The PDK used here is ASAP7 with modified .lib files: the timing, capacitance and power values were changed, while the .lef, .gds and wire RC files are unchanged. All results below are for the modified .lib, and differ from what the original PDK gives.

--- src/rtl/postdelay_commutator.sv ---
// rtl/postdelay_commutator.sv - R2MDC receive-side commutator: path swap every DELAY samples, then upper-path delay
// Optional frame_done output is enabled by defining CM_FRAME_DONE_EN.
module postdelay_commutator #(
  parameter int DELAY = 16,
  parameter int DW    = 16
) (
  input  logic          CLK,
  input  logic          RST_N,
  input  logic          in_valid,
  input  logic [DW-1:0] in0_re,
  input  logic [DW-1:0] in0_im,
  input  logic [DW-1:0] in1_re,
  input  logic [DW-1:0] in1_im,
  output logic          out_valid,
  output logic [DW-1:0] out0_re,
  output logic [DW-1:0] out0_im,
  output logic [DW-1:0] out1_re,
  output logic [DW-1:0] out1_im
`ifdef CM_FRAME_DONE_EN
  ,
  output logic          frame_done
`endif
);

  localparam int KW = $clog2(2 * DELAY);
  localparam int PW = KW - 1;

  logic [KW-1:0]   k;
  logic [PW-1:0]   ptr;
  logic            primed;
  logic            sel;
  logic [2*DW-1:0] raw0;
  logic [2*DW-1:0] raw1;
  logic [2*DW-1:0] d0;
  logic [2*DW-1:0] ram [DELAY];

  assign sel = k[KW-1];
  assign ptr = k[PW-1:0];

  always_comb begin
    raw0 = {in0_re, in0_im};
    raw1 = {in1_re, in1_im};
    if (sel) begin
      raw0 = {in1_re, in1_im};
      raw1 = {in0_re, in0_im};
    end
  end

  // Combinational read plus non-blocking write gives read-before-write on the same slot.
  assign d0 = ram[ptr];

  always_ff @(posedge CLK) begin
    if (in_valid) begin
      ram[ptr] <= raw0;
    end
  end

  always_ff @(posedge CLK or negedge RST_N) begin
    if (!RST_N) begin
      k      <= '0;
      primed <= 1'b0;
    end else if (in_valid) begin
      k <= k + KW'(1);
      if (k == KW'(DELAY - 1)) begin
        primed <= 1'b1;
      end
    end
  end

  always_ff @(posedge CLK or negedge RST_N) begin
    if (!RST_N) begin
      out_valid <= 1'b0;
      out0_re   <= '0;
      out0_im   <= '0;
      out1_re   <= '0;
      out1_im   <= '0;
    end else if (in_valid && primed) begin
      out_valid          <= 1'b1;
      {out0_re, out0_im} <= d0;
      {out1_re, out1_im} <= raw1;
    end else begin
      out_valid <= 1'b0;
    end
  end

`ifdef CM_FRAME_DONE_EN
  always_ff @(posedge CLK or negedge RST_N) begin
    if (!RST_N) begin
      frame_done <= 1'b0;
    end else begin
      frame_done <= in_valid && primed && (k == {KW{1'b1}});
    end
  end
`endif

endmodule

--- config.mk ---
export PLATFORM = asap7
export DESIGN_NAME = postdelay_commutator
export DESIGN_NICKNAME = d
export VERILOG_FILES = /design/src/rtl/postdelay_commutator.sv
export SDC_FILE = /design/constraint.sdc
export NUM_CORES = 1
export LEC_CHECK = 0
export ABC_AREA = 1
export BC_NLDM_LIB_FILES = /design/modified/asap7sc7p5t_AO_RVT_FF_nldm_211120.lib /design/modified/asap7sc7p5t_INVBUF_RVT_FF_nldm_220122.lib /design/modified/asap7sc7p5t_OA_RVT_FF_nldm_211120.lib /design/modified/asap7sc7p5t_SIMPLE_RVT_FF_nldm_211120.lib /design/modified/asap7sc7p5t_SEQ_RVT_FF_nldm_220123.lib
export BUFFER_PORTS_ARGS = -buffer_cell BUFx2_ASAP7_75t_R
export CAP_MARGIN = 25
export CORE_MARGIN = 2
export CORE_UTILIZATION = 42
export CORNER = BC
export DETAILED_ROUTE_END_ITERATION = 12
export SLEW_MARGIN = 20
export SYNTH_ARGS = -nofsm -noshare
export SYNTH_HDL_FRONTEND = slang
export SYNTH_SLANG_ARGS = --single-unit
export TNS_END_PERCENT = 30
--- constraint.sdc ---
# times in ps, capacitances in fF
create_clock -name CLK -period 480 [get_ports CLK]
set_clock_uncertainty 20 [all_clocks]
set_input_delay 144 -clock CLK [delete_from_list [all_inputs] [get_ports CLK]]
set_output_delay 144 -clock CLK [all_outputs]
set_load 0.5 [all_outputs]
--- asap7_excerpts/config.mk ---
# Excerpt of asap7/config.mk
# A value set with ?= is a default, which the design's own settings replace.
export DONT_USE_CELLS          = *x1p*_ASAP7* *xp*_ASAP7*
export DONT_USE_CELLS          += SDF* ICG*
export MIN_ROUTING_LAYER       ?= M2
export MIN_CLK_ROUTING_LAYER   ?= M4
export MAX_ROUTING_LAYER       ?= M7
--- asap7_excerpts/tech.lef ---
# Excerpt of asap7/lef/asap7_tech_1x_201209.lef
LAYER M1
  TYPE ROUTING ;
  DIRECTION VERTICAL ;
  PITCH 0.036 ;
  WIDTH 0.018 ;
END M1
LAYER M2
  TYPE ROUTING ;
  DIRECTION HORIZONTAL ;
  WIDTH 0.018 ;
  PITCH 0.045 0.036 ;
END M2
LAYER M3
  TYPE ROUTING ;
  DIRECTION VERTICAL ;
  PITCH 0.036 ;
  WIDTH 0.018 ;
END M3
LAYER M4
  TYPE ROUTING ;
  DIRECTION HORIZONTAL ;
  PITCH 0.048 ;
  WIDTH 0.024 ;
END M4
LAYER M5
  TYPE ROUTING ;
  DIRECTION VERTICAL ;
  PITCH 0.048 ;
  WIDTH 0.024 ;
END M5
LAYER M6
  TYPE ROUTING ;
  DIRECTION HORIZONTAL ;
  PITCH 0.064 ;
  WIDTH 0.032 ;
END M6
LAYER M7
  TYPE ROUTING ;
  DIRECTION VERTICAL ;
  PITCH 0.064 ;
  WIDTH 0.032 ;
  TYPE ROUTING ;
  DIRECTION VERTICAL ;
END M7
# Excerpt of asap7/lef/asap7sc7p5t_28_R_1x_220121a.lef
SITE asap7sc7p5t
  CLASS CORE ;
  SIZE 0.054 BY 0.270 ;
END asap7sc7p5t
--- asap7_excerpts/setRC.tcl ---
# Excerpt of asap7/setRC.tcl
# kohm/um and fF/um, for estimates until the routed wires are extracted.
set_layer_rc -layer M2 -resistance 4.62311E-02 -capacitance 1.84542E-01
set_layer_rc -layer M3 -resistance 3.63251E-02 -capacitance 1.53955E-01
set_layer_rc -layer M4 -resistance 2.03083E-02 -capacitance 1.89434E-01
set_layer_rc -layer M5 -resistance 1.93005E-02 -capacitance 1.71593E-01
set_layer_rc -layer M6 -resistance 1.18619E-02 -capacitance 1.76146E-01
set_layer_rc -layer M7 -resistance 1.25311E-02 -capacitance 1.47030E-01
set_wire_rc -signal -resistance 3.23151E-02 -capacitance 1.73323E-01
set_wire_rc -clock -resistance 5.13971E-02 -capacitance 1.44549E-01
--- asap7_excerpts/modified/cells.lib ---
/* modified .lib: these are not the original PDK's values */
/* Excerpt of the modified library that the flow read. It holds, for a selection of cell families,
   the type with the most total area after synthesis (run 1). It also covers part of the worst setup
   path after layout (run 1). Delay tables are given for some arcs of that path, cut to the rows and
   columns near its slews and loads. Where several tables fit an arc's edges, the slowest sets its
   delay; tables that set no delay on this path are left out. Further tables are examples, with
   their first few index points only. All files have the units and conditions of the first. Other
   cells, attributes and tables are omitted. */
/* /design/modified/asap7sc7p5t_AO_RVT_FF_nldm_211120.lib (modified) */
library (asap7sc7p5t_AO_RVT_FF_nldm_211120) {
  delay_model : table_lookup;
  capacitive_load_unit (1,ff);
  leakage_power_unit : "1pW";
  time_unit : "1ps";
  voltage_unit : "1V";
  nom_voltage : 0.77;
  lu_table_template (delay_template_7x7_x1) {
    variable_1 : input_net_transition;
    variable_2 : total_output_net_capacitance;
  }
  power_lut_template (power_template_7x7_x1) {
    variable_1 : input_transition_time;
    variable_2 : total_output_net_capacitance;
  }
  cell (AO21x1_ASAP7_75t_R) {
    area : 0.08748;
    leakage_power () {
      value : 84.4756;
    }
    pin (Y) {
      direction : output;
      function : "(A1 * A2) + (B)";
      timing () {
        related_pin : "B";
        timing_sense : positive_unate;
        timing_type : combinational;
        when : "(!A1 * A2)";
        cell_rise (delay_template_7x7_x1) {
          index_1 ("20, 40");
          index_2 ("0.72, 1.44");
          values ( \
            "14.3719, 16.5866", \
            "17.2987, 19.5231" \
          );
        }
      }
      internal_power () {
        related_pin : "B";
        when : "(!A1 * !A2)";
        rise_power (power_template_7x7_x1) {
          index_1 ("5, 10, 20");
          index_2 ("0.72, 1.44");
          values ( \
            "0.120826, 0.12651", \
            "0.115025, 0.119702", \
            "0.111628, 0.115867" \
          );
        }
      }
    }
    pin (A1) {
      direction : input;
      capacitance : 0.694409;
    }
    pin (A2) {
      direction : input;
      capacitance : 0.710274;
    }
    pin (B) {
      direction : input;
      capacitance : 0.710599;
    }
  }
}
/* /design/modified/asap7sc7p5t_INVBUF_RVT_FF_nldm_220122.lib (modified) */
library (asap7sc7p5t_INVBUF_RVT_FF_nldm_211120) {
  lu_table_template (delay_template_7x7_x1) {
    variable_1 : input_net_transition;
    variable_2 : total_output_net_capacitance;
  }
  cell (BUFx2_ASAP7_75t_R) {
    area : 0.0729;
    leakage_power () {
      value : 67.8433;
    }
    pin (Y) {
      direction : output;
      function : "A";
    }
    pin (A) {
      direction : input;
      capacitance : 0.490486;
    }
  }
  cell (BUFx3_ASAP7_75t_R) {
    area : 0.08748;
    pin (Y) {
      direction : output;
      function : "A";
      timing () {
        related_pin : "A";
        timing_sense : positive_unate;
        timing_type : combinational;
        cell_fall (delay_template_7x7_x1) {
          index_1 ("80, 160");
          index_2 ("11.52, 23.04");
          values ( \
            "41.5989, 51.7144", \
            "52.1891, 62.366" \
          );
        }
      }
    }
    pin (A) {
      direction : input;
      capacitance : 0.589486;
    }
  }
  cell (INVx13_ASAP7_75t_R) {
    area : 0.2187;
    pin (Y) {
      direction : output;
      function : "!A";
      timing () {
        related_pin : "A";
        timing_sense : negative_unate;
        timing_type : combinational;
        cell_rise (delay_template_7x7_x1) {
          index_1 ("40, 80, 160");
          index_2 ("23.04, 46.08, 92.16");
          values ( \
            "24.0144, 33.6422, 48.9925", \
            "31.7532, 44.2426, 64.0147", \
            "42.567, 59.4341, 85.2164" \
          );
        }
      }
    }
    pin (A) {
      direction : input;
      capacitance : 8.46698;
    }
  }
  cell (INVx1_ASAP7_75t_R) {
    area : 0.04374;
    leakage_power () {
      value : 19.8959;
    }
    pin (Y) {
      direction : output;
      function : "!A";
    }
    pin (A) {
      direction : input;
      capacitance : 0.69739;
    }
  }
}
/* /design/modified/asap7sc7p5t_OA_RVT_FF_nldm_211120.lib (modified) */
library (asap7sc7p5t_OA_RVT_FF_nldm_211120) {
  lu_table_template (delay_template_7x7_x1) {
    variable_1 : input_net_transition;
    variable_2 : total_output_net_capacitance;
  }
  cell (OAI21x1_ASAP7_75t_R) {
    area : 0.11664;
    leakage_power () {
      value : 54.029;
    }
    pin (Y) {
      direction : output;
      function : "(!A1 * !A2) + (!B)";
      timing () {
        related_pin : "A1";
        timing_sense : negative_unate;
        timing_type : combinational;
        cell_rise (delay_template_7x7_x1) {
          index_1 ("5, 10, 20");
          index_2 ("0.72, 1.44, 2.88");
          values ( \
            "7.24289, 9.06304, 12.5846", \
            "8.67304, 10.4646, 13.997", \
            "11.0598, 13.2758, 17.0596" \
          );
        }
      }
    }
    pin (A1) {
      direction : input;
      capacitance : 1.00376;
    }
    pin (A2) {
      direction : input;
      capacitance : 0.873925;
    }
    pin (B) {
      direction : input;
      capacitance : 1.1169;
    }
  }
}
/* /design/modified/asap7sc7p5t_SIMPLE_RVT_FF_nldm_211120.lib (modified) */
library (asap7sc7p5t_SIMPLE_RVT_FF_nldm_250407) {
  lu_table_template (delay_template_7x7) {
    variable_1 : input_net_transition;
    variable_2 : total_output_net_capacitance;
  }
  power_lut_template (power_template_7x7) {
    variable_1 : input_transition_time;
    variable_2 : total_output_net_capacitance;
  }
  cell (AND2x2_ASAP7_75t_R) {
    area : 0.08748;
    cell_leakage_power : 71.2838;
    leakage_power () {
      value : 71.2838;
    }
    pin (Y) {
      direction : output;
      function : "(A * B)";
    }
    pin (A) {
      direction : input;
      capacitance : 0.441111;
    }
    pin (B) {
      direction : input;
      capacitance : 0.450069;
    }
  }
  cell (AND3x1_ASAP7_75t_R) {
    area : 0.08748;
    pin (Y) {
      direction : output;
      function : "(A * B * C)";
      timing () {
        related_pin : "A";
        timing_sense : positive_unate;
        timing_type : combinational;
        cell_rise (delay_template_7x7) {
          index_1 ("160, 320");
          index_2 ("5.76, 11.52, 23.04");
          values ( \
            "52.9473, 69.0783, 101.083", \
            "63.8398, 80.0161, 111.976" \
          );
        }
      }
    }
    pin (A) {
      direction : input;
      capacitance : 0.509591;
    }
    pin (B) {
      direction : input;
      capacitance : 0.477709;
    }
    pin (C) {
      direction : input;
      capacitance : 0.503425;
    }
  }
  cell (NAND2x1_ASAP7_75t_R) {
    area : 0.08748;
    cell_leakage_power : 49.6555;
    leakage_power () {
      value : 49.6555;
    }
    pin (Y) {
      direction : output;
      function : "(!A) + (!B)";
      internal_power () {
        related_pin : "B";
        rise_power (power_template_7x7) {
          index_1 ("5, 10, 20");
          index_2 ("0.72, 1.44");
          values ( \
            "0.207194, 0.22653", \
            "0.188973, 0.205749", \
            "0.182531, 0.192567" \
          );
        }
      }
    }
    pin (A) {
      direction : input;
      capacitance : 1.30557;
    }
    pin (B) {
      direction : input;
      capacitance : 1.30747;
    }
  }
  cell (NAND2x2_ASAP7_75t_R) {
    area : 0.1458;
    pin (Y) {
      direction : output;
      function : "(!A) + (!B)";
      timing () {
        related_pin : "B";
        timing_sense : negative_unate;
        timing_type : combinational;
        cell_fall (delay_template_7x7) {
          index_1 ("40, 80, 160");
          index_2 ("23.04, 46.08");
          values ( \
            "38.0818, 61.4642", \
            "48.6971, 73.8867", \
            "62.1803, 94.8745" \
          );
        }
      }
    }
    pin (A) {
      direction : input;
      capacitance : 2.5399;
    }
    pin (B) {
      direction : input;
      capacitance : 2.68833;
    }
  }
  cell (NOR2x1_ASAP7_75t_R) {
    area : 0.08748;
    cell_leakage_power : 51.8364;
    leakage_power () {
      value : 51.8364;
    }
    pin (Y) {
      direction : output;
      function : "(!A * !B)";
      timing () {
        related_pin : "B";
        timing_sense : negative_unate;
        timing_type : combinational;
        cell_rise (delay_template_7x7) {
          index_1 ("20, 40");
          index_2 ("0.72, 1.44");
          values ( \
            "14.6812, 19.163", \
            "18.4947, 24.3203" \
          );
        }
      }
    }
    pin (A) {
      direction : input;
      capacitance : 0.958707;
    }
    pin (B) {
      direction : input;
      capacitance : 0.971687;
    }
  }
  cell (TIEHIx1_ASAP7_75t_R) {
    area : 0.04374;
    cell_leakage_power : 0.968628;
    leakage_power () {
      value : 0.968628;
    }
    pin (H) {
      direction : output;
      function : "1";
    }
  }
  cell (XOR2x2_ASAP7_75t_R) {
    area : 0.16038;
    cell_leakage_power : 94.632;
    leakage_power () {
      value : 94.632;
    }
    pin (Y) {
      direction : output;
      function : "(A * !B) + (!A * B)";
      timing () {
        related_pin : "A";
        timing_sense : non_unate;
        timing_type : combinational;
        cell_rise (delay_template_7x7) {
          index_1 ("5, 10, 20");
          index_2 ("1.44, 2.88");
          values ( \
            "21.3585, 23.7489", \
            "22.7152, 25.1094", \
            "25.0748, 27.471" \
          );
        }
      }
    }
    pin (A) {
      direction : input;
      capacitance : 0.975909;
    }
    pin (B) {
      direction : input;
      capacitance : 1.06011;
    }
  }
}
/* /design/modified/asap7sc7p5t_SEQ_RVT_FF_nldm_220123.lib (modified) */
library (asap7sc7p5t_SEQ_RVT_FF_nldm_220123) {
  lu_table_template (delay_template_7x7) {
    variable_1 : input_net_transition;
    variable_2 : total_output_net_capacitance;
  }
  power_lut_template (passive_power_template_7x1) {
    variable_1 : input_transition_time;
  }
  cell (DFFASRHQNx1_ASAP7_75t_R) {
    area : 0.37908;
    pin (QN) {
      direction : output;
      function : "IQN";
      timing () {
        related_pin : "CLK";
        timing_sense : non_unate;
        timing_type : rising_edge;
        cell_fall (delay_template_7x7) {
          index_1 ("10, 20");
          index_2 ("5.76, 11.52");
          values ( \
            "69.5099, 88.1521", \
            "72.876, 91.515" \
          );
        }
      }
    }
    pin (CLK) {
      direction : input;
      capacitance : 0.39749;
    }
    pin (D) {
      direction : input;
      capacitance : 0.492509;
    }
    pin (RESETN) {
      direction : input;
      capacitance : 0.634298;
    }
    pin (SETN) {
      direction : input;
      capacitance : 0.919923;
    }
    ff (IQN,IQNN) {
      clear : "!SETN";
      clocked_on : "CLK";
      next_state : "!D";
      preset : "!RESETN";
    }
  }
  cell (DFFHQNx1_ASAP7_75t_R) {
    area : 0.2916;
    leakage_power () {
      value : 122.065;
    }
    pin (QN) {
      direction : output;
      function : "IQN";
    }
    pin (CLK) {
      direction : input;
      capacitance : 0.412388;
      internal_power () {
        when : "(!D * !QN)";
        fall_power (passive_power_template_7x1) {
          index_1 ("5, 10");
          values ( \
            "0.897824, 0.890577" \
          );
        }
      }
    }
    pin (D) {
      direction : input;
      capacitance : 0.490866;
    }
    ff (IQN,IQNN) {
      clocked_on : "CLK";
      next_state : "!D";
    }
  }
}
The following results are with the modified .lib, not the original.
== The excerpt's cells in the synthesized netlist (run 1) ==
{| class="wikitable"
|+ Instances and area
! library cell !! count !! total area (µm²)
|-
| DFFHQNx1 || 512 || 149.299
|-
| NAND2x1 || 620 || 54.238
|-
| AO21x1 || 610 || 53.363
|-
| NOR2x1 || 512 || 44.790
|-
| DFFASRHQNx1 || 71 || 26.915
|-
| INVx1 || 581 || 25.413
|-
| OAI21x1 || 161 || 18.779
|-
| BUFx2 || 187 || 13.632
|-
| BUFx3 || 65 || 5.686
|-
| AND2x2 || 34 || 2.974
|-
| NAND2x2 || 7 || 1.021
|-
| AND3x1 || 4 || 0.350
|-
| XOR2x2 || 2 || 0.321
|-
| TIEHIx1 || 1 || 0.044
|-
| types not in the excerpt (10) || 340 || 39.074
|-
| total || 3,707 || 435.898
|}

== Slew, load and delay along the final worst setup path (run 1) ==
Loads are pin plus wire capacitance. Wire resistance can move a delay away from a plain table lookup.

* Path type: reg-to-reg
* Launch clock arrival: 83.3 ps

{| class="wikitable"
|+ Arcs
! library cell !! timing arc !! edge in and out !! input wire delay (ps) !! input transition (ps) !! fanout !! load capacitance (fF) !! cell delay (ps) !! output arrival (ps)
|-
| DFFASRHQNx1 || CLK -> QN || rise -> fall || 0.0 || 13.4 || 3 || 9.78 || 83.2 || 166.5
|-
| INVx13 || A -> Y || fall -> rise || 0.9 || 75.5 || 48 || 71.27 || 33.5 || 200.8
|-
| AND3x1 || A -> Y || rise -> rise || 46.4 || 166.6 || 6 || 13.03 || 73.0 || 320.2
|-
| NAND2x2 || B -> Y || rise -> fall || 1.2 || 89.4 || 22 || 25.88 || 50.0 || 371.5
|-
| BUFx3 || A -> Y || fall -> fall || 6.2 || 87.4 || 15 || 14.98 || 44.0 || 421.7
|-
| NOR2x1 || B -> Y || fall -> rise || 4.1 || 37.1 || 1 || 0.90 || 19.3 || 445.1
|-
| AO21x1 || B -> Y || rise -> rise || 0.1 || 24.5 || 1 || 0.55 || 14.5 || 459.7
|}

* Arrival time: 459.7 ps
* Data required time: 530.1 ps
* Setup slack: 70.4 ps

The following results are with the modified .lib, not the original.
==> flow_metrics.env, run 1 <==
export IMPL_status="completed"
export IMPL_area_growth_syn_to_layout_pct=6.92
export IMPL_yosys_cell_types_count=24
export IMPL_cts_buffers=31
export IMPL_rows=118
export IMPL_worst_pin_slew_ps=310
export IMPL_grt_max_degree=86
export IMPL_drt_iter0_drc=697
export IMPL_required_ps=530
export IMPL_post_cts_setup_buffers=0
export IMPL_dp_final_hpwl_microns=6130
export IMPL_nets=3847
export IMPL_final_common_cell="NAND2x1"
export IMPL_cap_violations=0
export IMPL_finalMaxSlewViolations=0
export IMPL_portBuffers=131
export IMPL_die_height_microns=36.2
export IMPL_via_per_inst=6.98
export IMPL_top_layer_used="M5"
export IMPL_seq_area_sq_um=176
export IMPL_io_pins=132
export IMPL_core_area_sq_um=1020
export IMPL_fin_crit_sh=0.853
export IMPL_gp_congestion=0.545
export IMPL_initial_core_util=0.426
export IMPL_drtPass1Iterations=4
export IMPL_cpMaxStageDelayCell="DFFASRHQNx1"
export IMPL_dieArea_sq_um=1310
export IMPL_drive_gt1_frac=0.101
export IMPL_tns_ps=0
export IMPL_synth_cell_area_sq_um=436
export IMPL_antennaDiodeCount=0
export IMPL_layout_min_cycle_time_ps=410
export IMPL_ctsHoldBuffers=0
export IMPL_vdd_drop_max_uv=9470
export IMPL_path_delay_family="simple AND/OR/NAND/NOR gates"
export IMPL_htreeDepth=1
export IMPL_grt_pass1_vias=25200
export IMPL_path_depth=6
export IMPL_overflow=0
export IMPL_fillCellCount=5486
export IMPL_crit_type="register to register"
export IMPL_syn_mean_instance_area_sq_um=0.118
export IMPL_fin_util=0.455
export IMPL_fmax_mhz=2440
export IMPL_cp_max_fo=48
export IMPL_seq_area_frac_synth=0.404
export IMPL_drc=0
export IMPL_ys_ff_latch=583
export IMPL_wl_per_cell_microns=2.30
export IMPL_vias=28600
export IMPL_power_leakage_nw=216
export IMPL_cts_clk_slew_worst_paths_ps=14
export IMPL_grt_pass1_wl_microns=14300
export IMPL_worstPathBufferInverterCount=2
export IMPL_clockRootBuffer="BUFx8"
export IMPL_die_w_microns=36.2
export IMPL_r2r_cells=6
export IMPL_setup_viol=0
export IMPL_slew_headroom=0.0310
export IMPL_cp_end_kind="register"
export IMPL_clk_latency_ps=85
export IMPL_whs_path_depth=1
export IMPL_hold_viol_final=0
export IMPL_rsz0062_at_grt="no"
export IMPL_drt_antenna_violating_nets=0
export IMPL_ys_warnings_count=1
export IMPL_clockBufferDepth=3
export IMPL_cts_sinks=583
export IMPL_multi_input_comb_area_sq_um=214
export IMPL_hold_slack_ps=22.5
export IMPL_cp_start_kind="register"
export IMPL_synthCells=3707
export IMPL_cp_slowest_stage_delay_ps=83
export IMPL_p_per_area_nw_per_um2=23600
export IMPL_wl_m4_microns=506
export IMPL_routed_wl_microns=9430
export IMPL_critPathArrivalTime_ps=460
export IMPL_track_usage=0.0847
export IMPL_routed_wl_m3_microns=4640
export IMPL_cp_cell_sequence="INVx13 > AND3x1 > NAND2x2 > BUFx3 > NOR2x1 > AO21x1"
export IMPL_cts_resized=0
export IMPL_wl_m2_microns=4040
export IMPL_final_cell_mix="NAND2x1 (611), AO21x1 (610), INVx1 (579)"
export IMPL_worstHoldPathType="register to register"
export IMPL_cts_tree="done"
==> where the power goes <==
| group | switching [mW] | internal (mW) | total, mW |
|---|---|---|---|
| Clock | 0.570 | 0.853 | 1.42 |
| Sequential | 0.275 | 4.23 | 4.50 |
| Combinational | 3.19 | 1.87 | 5.07 |
| Total | 4.04 | 6.95 | 11.0 |
==> synthesized netlist by cell type (all sizes together) <==
master	instances	area, sq um
TIEHI	1	0.0437
NOR2	514	45.1
AO21	610	53.4
XOR2	2	0.321
DFFHQN	512	149
OA21	32	3.27
AND2	34	2.97
NAND2	627	55.3
XNOR2	1	0.160
AND3	4	0.350
INV	584	25.6
DFFASRHQN	71	26.9
BUF	266	20.9
OAI21	161	18.8
AOI21	288	33.6
==> layout make-up <==
cell class	count	area share
multi-input cells	2273	0.458
flip-flops and latches	583	0.378
repair buffers	236	0.0556
inverters	584	0.0555
clock buffers	45	0.0253
well taps	296	0.0185
tie cells	71	0.00666
clock inverters	12	0.00185
==> routing by layer <==
layer / vias up / track usage
M3: 1028 / 0.177
M7: - / 0
M5: 0 / 0.0138
M6: 0 / 0
M4: 173 / 0.00945
M2: 16000 / 0.209
M1: 11500 / -
==> metrics by stage <==
| step | std cells | instance area (sq um) | power (mW) | setup slack (ps) |
|---|---|---|---|---|
| 3_3_place_gp | 4010 | 445 | 9.40 | 76.7 |
| 3_5_place_dp | 4042 | 453 | 9.64 | 74.3 |
| 4_1_cts | 4099 | 466 | 11.0 | 103 |
| 5_1_grt | 4100 | 466 | 11.3 | 102 |
| 6_report | 4100 | 466 | 11.0 | 70.4 |
| 2_1_floorplan | 3777 | 439 | 8.87 | 145 |
==> cells by family (layout without fill, tap and decap cells) <==
logic type,count (synthesis),count (layout),synth area share
simple gates,1179,1179,0.238
compound gates,1091,1091,0.250
xor+xnor,3,3,0.00110
buf+inv,850,877,0.107
flops,583,583,0.404
other cells,1,71,0.000100
==> flip-flops by register name, indices dropped and copies added, names as in the netlist <==
name       count
k              5
out0_im       16
out1_re       16
out0_re       16
out_valid      1
primed         1
ram          512
out1_im       16
==> path summary, 6_finish.rpt <==
kind	from	end	slack, ps
max in group asynchronous	RST_N	out0_im[7]	304
min in group asynchronous	RST_N	out1_re[9]	48
setup / recovery	k[0]	ram[15][3]	70
setup reg to reg	k[0]	ram[15][3]	70
hold reg to reg	primed	primed	23
hold / removal	primed	primed	23
==> worst register-to-register path: stages (launching register included) <==
cell and delay (ps):
DFFASRHQNx1 83, INVx13 34, AND3x1 119, NAND2x2 51
BUFx3 50, NOR2x1 23, AO21x1 15
Power figures use the tool's default switching activity.
==> inputs of run 2 (changes only) <==
- CORE_UTILIZATION: 42 -> 40
- clock period: 480 -> 525 ps (I/O delays scaled with it)
The following results are with the modified .lib, not the original.
==> run 2 against run 1 <==
Register-to-register slack gained 63 ps; critical path depth did not move; design area rose by 0.15%; sequential power fell by 8.7%; worst setup slack better by 63 ps; worst hold slack lost 0.64 ps; final cell count increased by 0.20%.
==> flow_metrics.env, run 2 (same netlist as run 1, synthesis figures left out) <==
export IMPL_status="completed"
export IMPL_path_delay_family="simple AND/OR/NAND/NOR gates"
export IMPL_critPathArrivalTime_ps=436
export IMPL_rsz0062_at_grt="no"
export IMPL_fillCellCount=5580
export IMPL_die_w_microns=37.0
export IMPL_wl_per_cell_microns=2.29
export IMPL_tns_ps=0
export IMPL_drt_iter0_drc=522
export IMPL_dp_final_hpwl_microns=6150
export IMPL_die_height_microns=37.0
export IMPL_finalWorstSetupSlack_ps=133
export IMPL_vias=28700
export IMPL_drtPass1Iterations=4
export IMPL_gp_congestion=0.546
export IMPL_hold_slack_ps=21.9
export IMPL_grt_pass1_wl_microns=14300
export IMPL_dieArea_sq_um=1370
export IMPL_cap_violations=0
export IMPL_drive_gt1_frac=0.101
export IMPL_required_ps=569
export IMPL_track_usage=0.0817
export IMPL_power_leakage_nw=216
export IMPL_worst_pin_slew_ps=224
export IMPL_worstPathBufferInverterCount=2
export IMPL_wl_m2_microns=4160
export IMPL_area_growth_syn_to_layout_pct=7.08
export IMPL_cts_sinks=583
export IMPL_via_per_inst=6.99
export IMPL_largest_reg_flops=512
export IMPL_final_common_cell="NAND2x1"
export IMPL_crit_type="register to register"
export IMPL_p_per_area_nw_per_um2=21600
export IMPL_clockBufferDepth=3
export IMPL_cp_cell_sequence="INVx13 > AND3x1 > NAND2x2 > BUFx3 > NOR2x1 > AO21x1"
export IMPL_cpMaxStageDelayCell="DFFASRHQNx1"
export IMPL_drt_antenna_violating_nets=0
export IMPL_drc=0
export IMPL_initial_core_util=0.405
export IMPL_stdcell_area_sq_um=467
export IMPL_rows=121
export IMPL_layout_min_cycle_time_ps=392
export IMPL_cp_start_kind="register"
export IMPL_clk_latency_ps=77
export IMPL_grt_max_degree=86
export IMPL_top_register="ram"
export IMPL_multi_input_comb_area_sq_um=214
export IMPL_ctsHoldBuffers=0
export IMPL_portBuffers=131
export IMPL_setup_viol=0
export IMPL_htreeDepth=2
export IMPL_cts_resized=0
export IMPL_core_area_sq_um=1080
export IMPL_fmax_mhz=2550
export IMPL_post_cts_setup_buffers=0
export IMPL_wl_m4_microns=592
export IMPL_fin_crit_sh=0.747
export IMPL_slew_headroom=0.299
export IMPL_cp_max_fo=66
export IMPL_cp_slowest_stage_delay_ps=83
export IMPL_dpl_cell_area_sq_um=453
export IMPL_fin_util=0.434
export IMPL_nets=3847
export IMPL_io_pins=132
export IMPL_grt_pass1_vias=25400
export IMPL_cts_tree="done"
export IMPL_dpl_worst_slack_ps=112
export IMPL_top_layer_used="M6"
export IMPL_hold_viol_final=0
export IMPL_cp_end_kind="register"
export IMPL_cts_clk_slew_worst_paths_ps=14
export IMPL_seq_area_sq_um=176
export IMPL_antennaDiodeCount=0
export IMPL_overflow=0
export IMPL_routed_wl_m3_microns=4420
export IMPL_final_cell_mix="NAND2x1 (611), AO21x1 (610), INVx1 (580)"
export IMPL_worstHoldPathType="register to register"
export IMPL_finalMaxSlewViolations=0
export IMPL_vdd_drop_max_uv=10000
export IMPL_cts_buffers=34
export IMPL_clockRootBuffer="BUFx8"
export IMPL_routed_wl_microns=9400
[run 2: cell types whose count changed in the layout (fill, tap and decap cells not counted), sizes merged]
cell and delta:
CKINVDC +2, INV -1
[run 2: area by class of cell]
| cell class | count | area share |
|---|---|---|
| Clock inverter | 13 | 0.00297 |
| Tie cell | 71 | 0.00665 |
| Tap cell | 303 | 0.0189 |
| Timing Repair Buffer | 233 | 0.0536 |
| Clock buffer | 48 | 0.0271 |
| Inverter | 584 | 0.0554 |
| Sequential cell | 583 | 0.378 |
| Multi-Input combinational cell | 2273 | 0.458 |
[run 2: stage by stage]
stage	std cells	total power [mW]
after global placement	4015	8.58
after CTS	4108	10.1
after global routing	4108	10.4
after detailed placement	4047	8.80
after floorplan	3777	8.11
final	4108	10.1
[run 2: power by group]
group	internal, mW	leakage (nW)	switching [mW]
logic	1.69	133	2.93
clock network	0.832	10.1	0.532
registers	3.87	72.5	0.246
[run 2: path summary, 6_finish.rpt]
| kind | from | to | slack, ps | cells past startpoint |
|---|---|---|---|---|
| setup / recovery | k[0] | ram[9][9] | 133 | 6 |
| hold / removal | primed | primed | 22 | 1 |
| setup reg to reg | k[0] | ram[9][9] | 133 | 6 |
| hold reg to reg | primed | primed | 22 | 1 |
| max in group asynchronous | RST_N | out0_im[6] | 319 | 2 |
| min in group asynchronous | RST_N | k[4] | 75 | 1 |
[run 2: worst register-to-register path, stage by stage (launching register included)]
cell and delay, ps:
DFFASRHQNx1 83, INVx13 53, AND3x1 77, NAND2x2 41
BUFx3 68, NOR2x1 24, AO21x1 15
[run 2: routing by layer]
layer / vias up / GRT usage
M1: 11500 / -
M2: 16000 / 0.208
M3: 1094 / 0.162
M4: 182 / 0.0128
M5: 3 / 0.0146
M6: 0 / 0
M7: - / 0
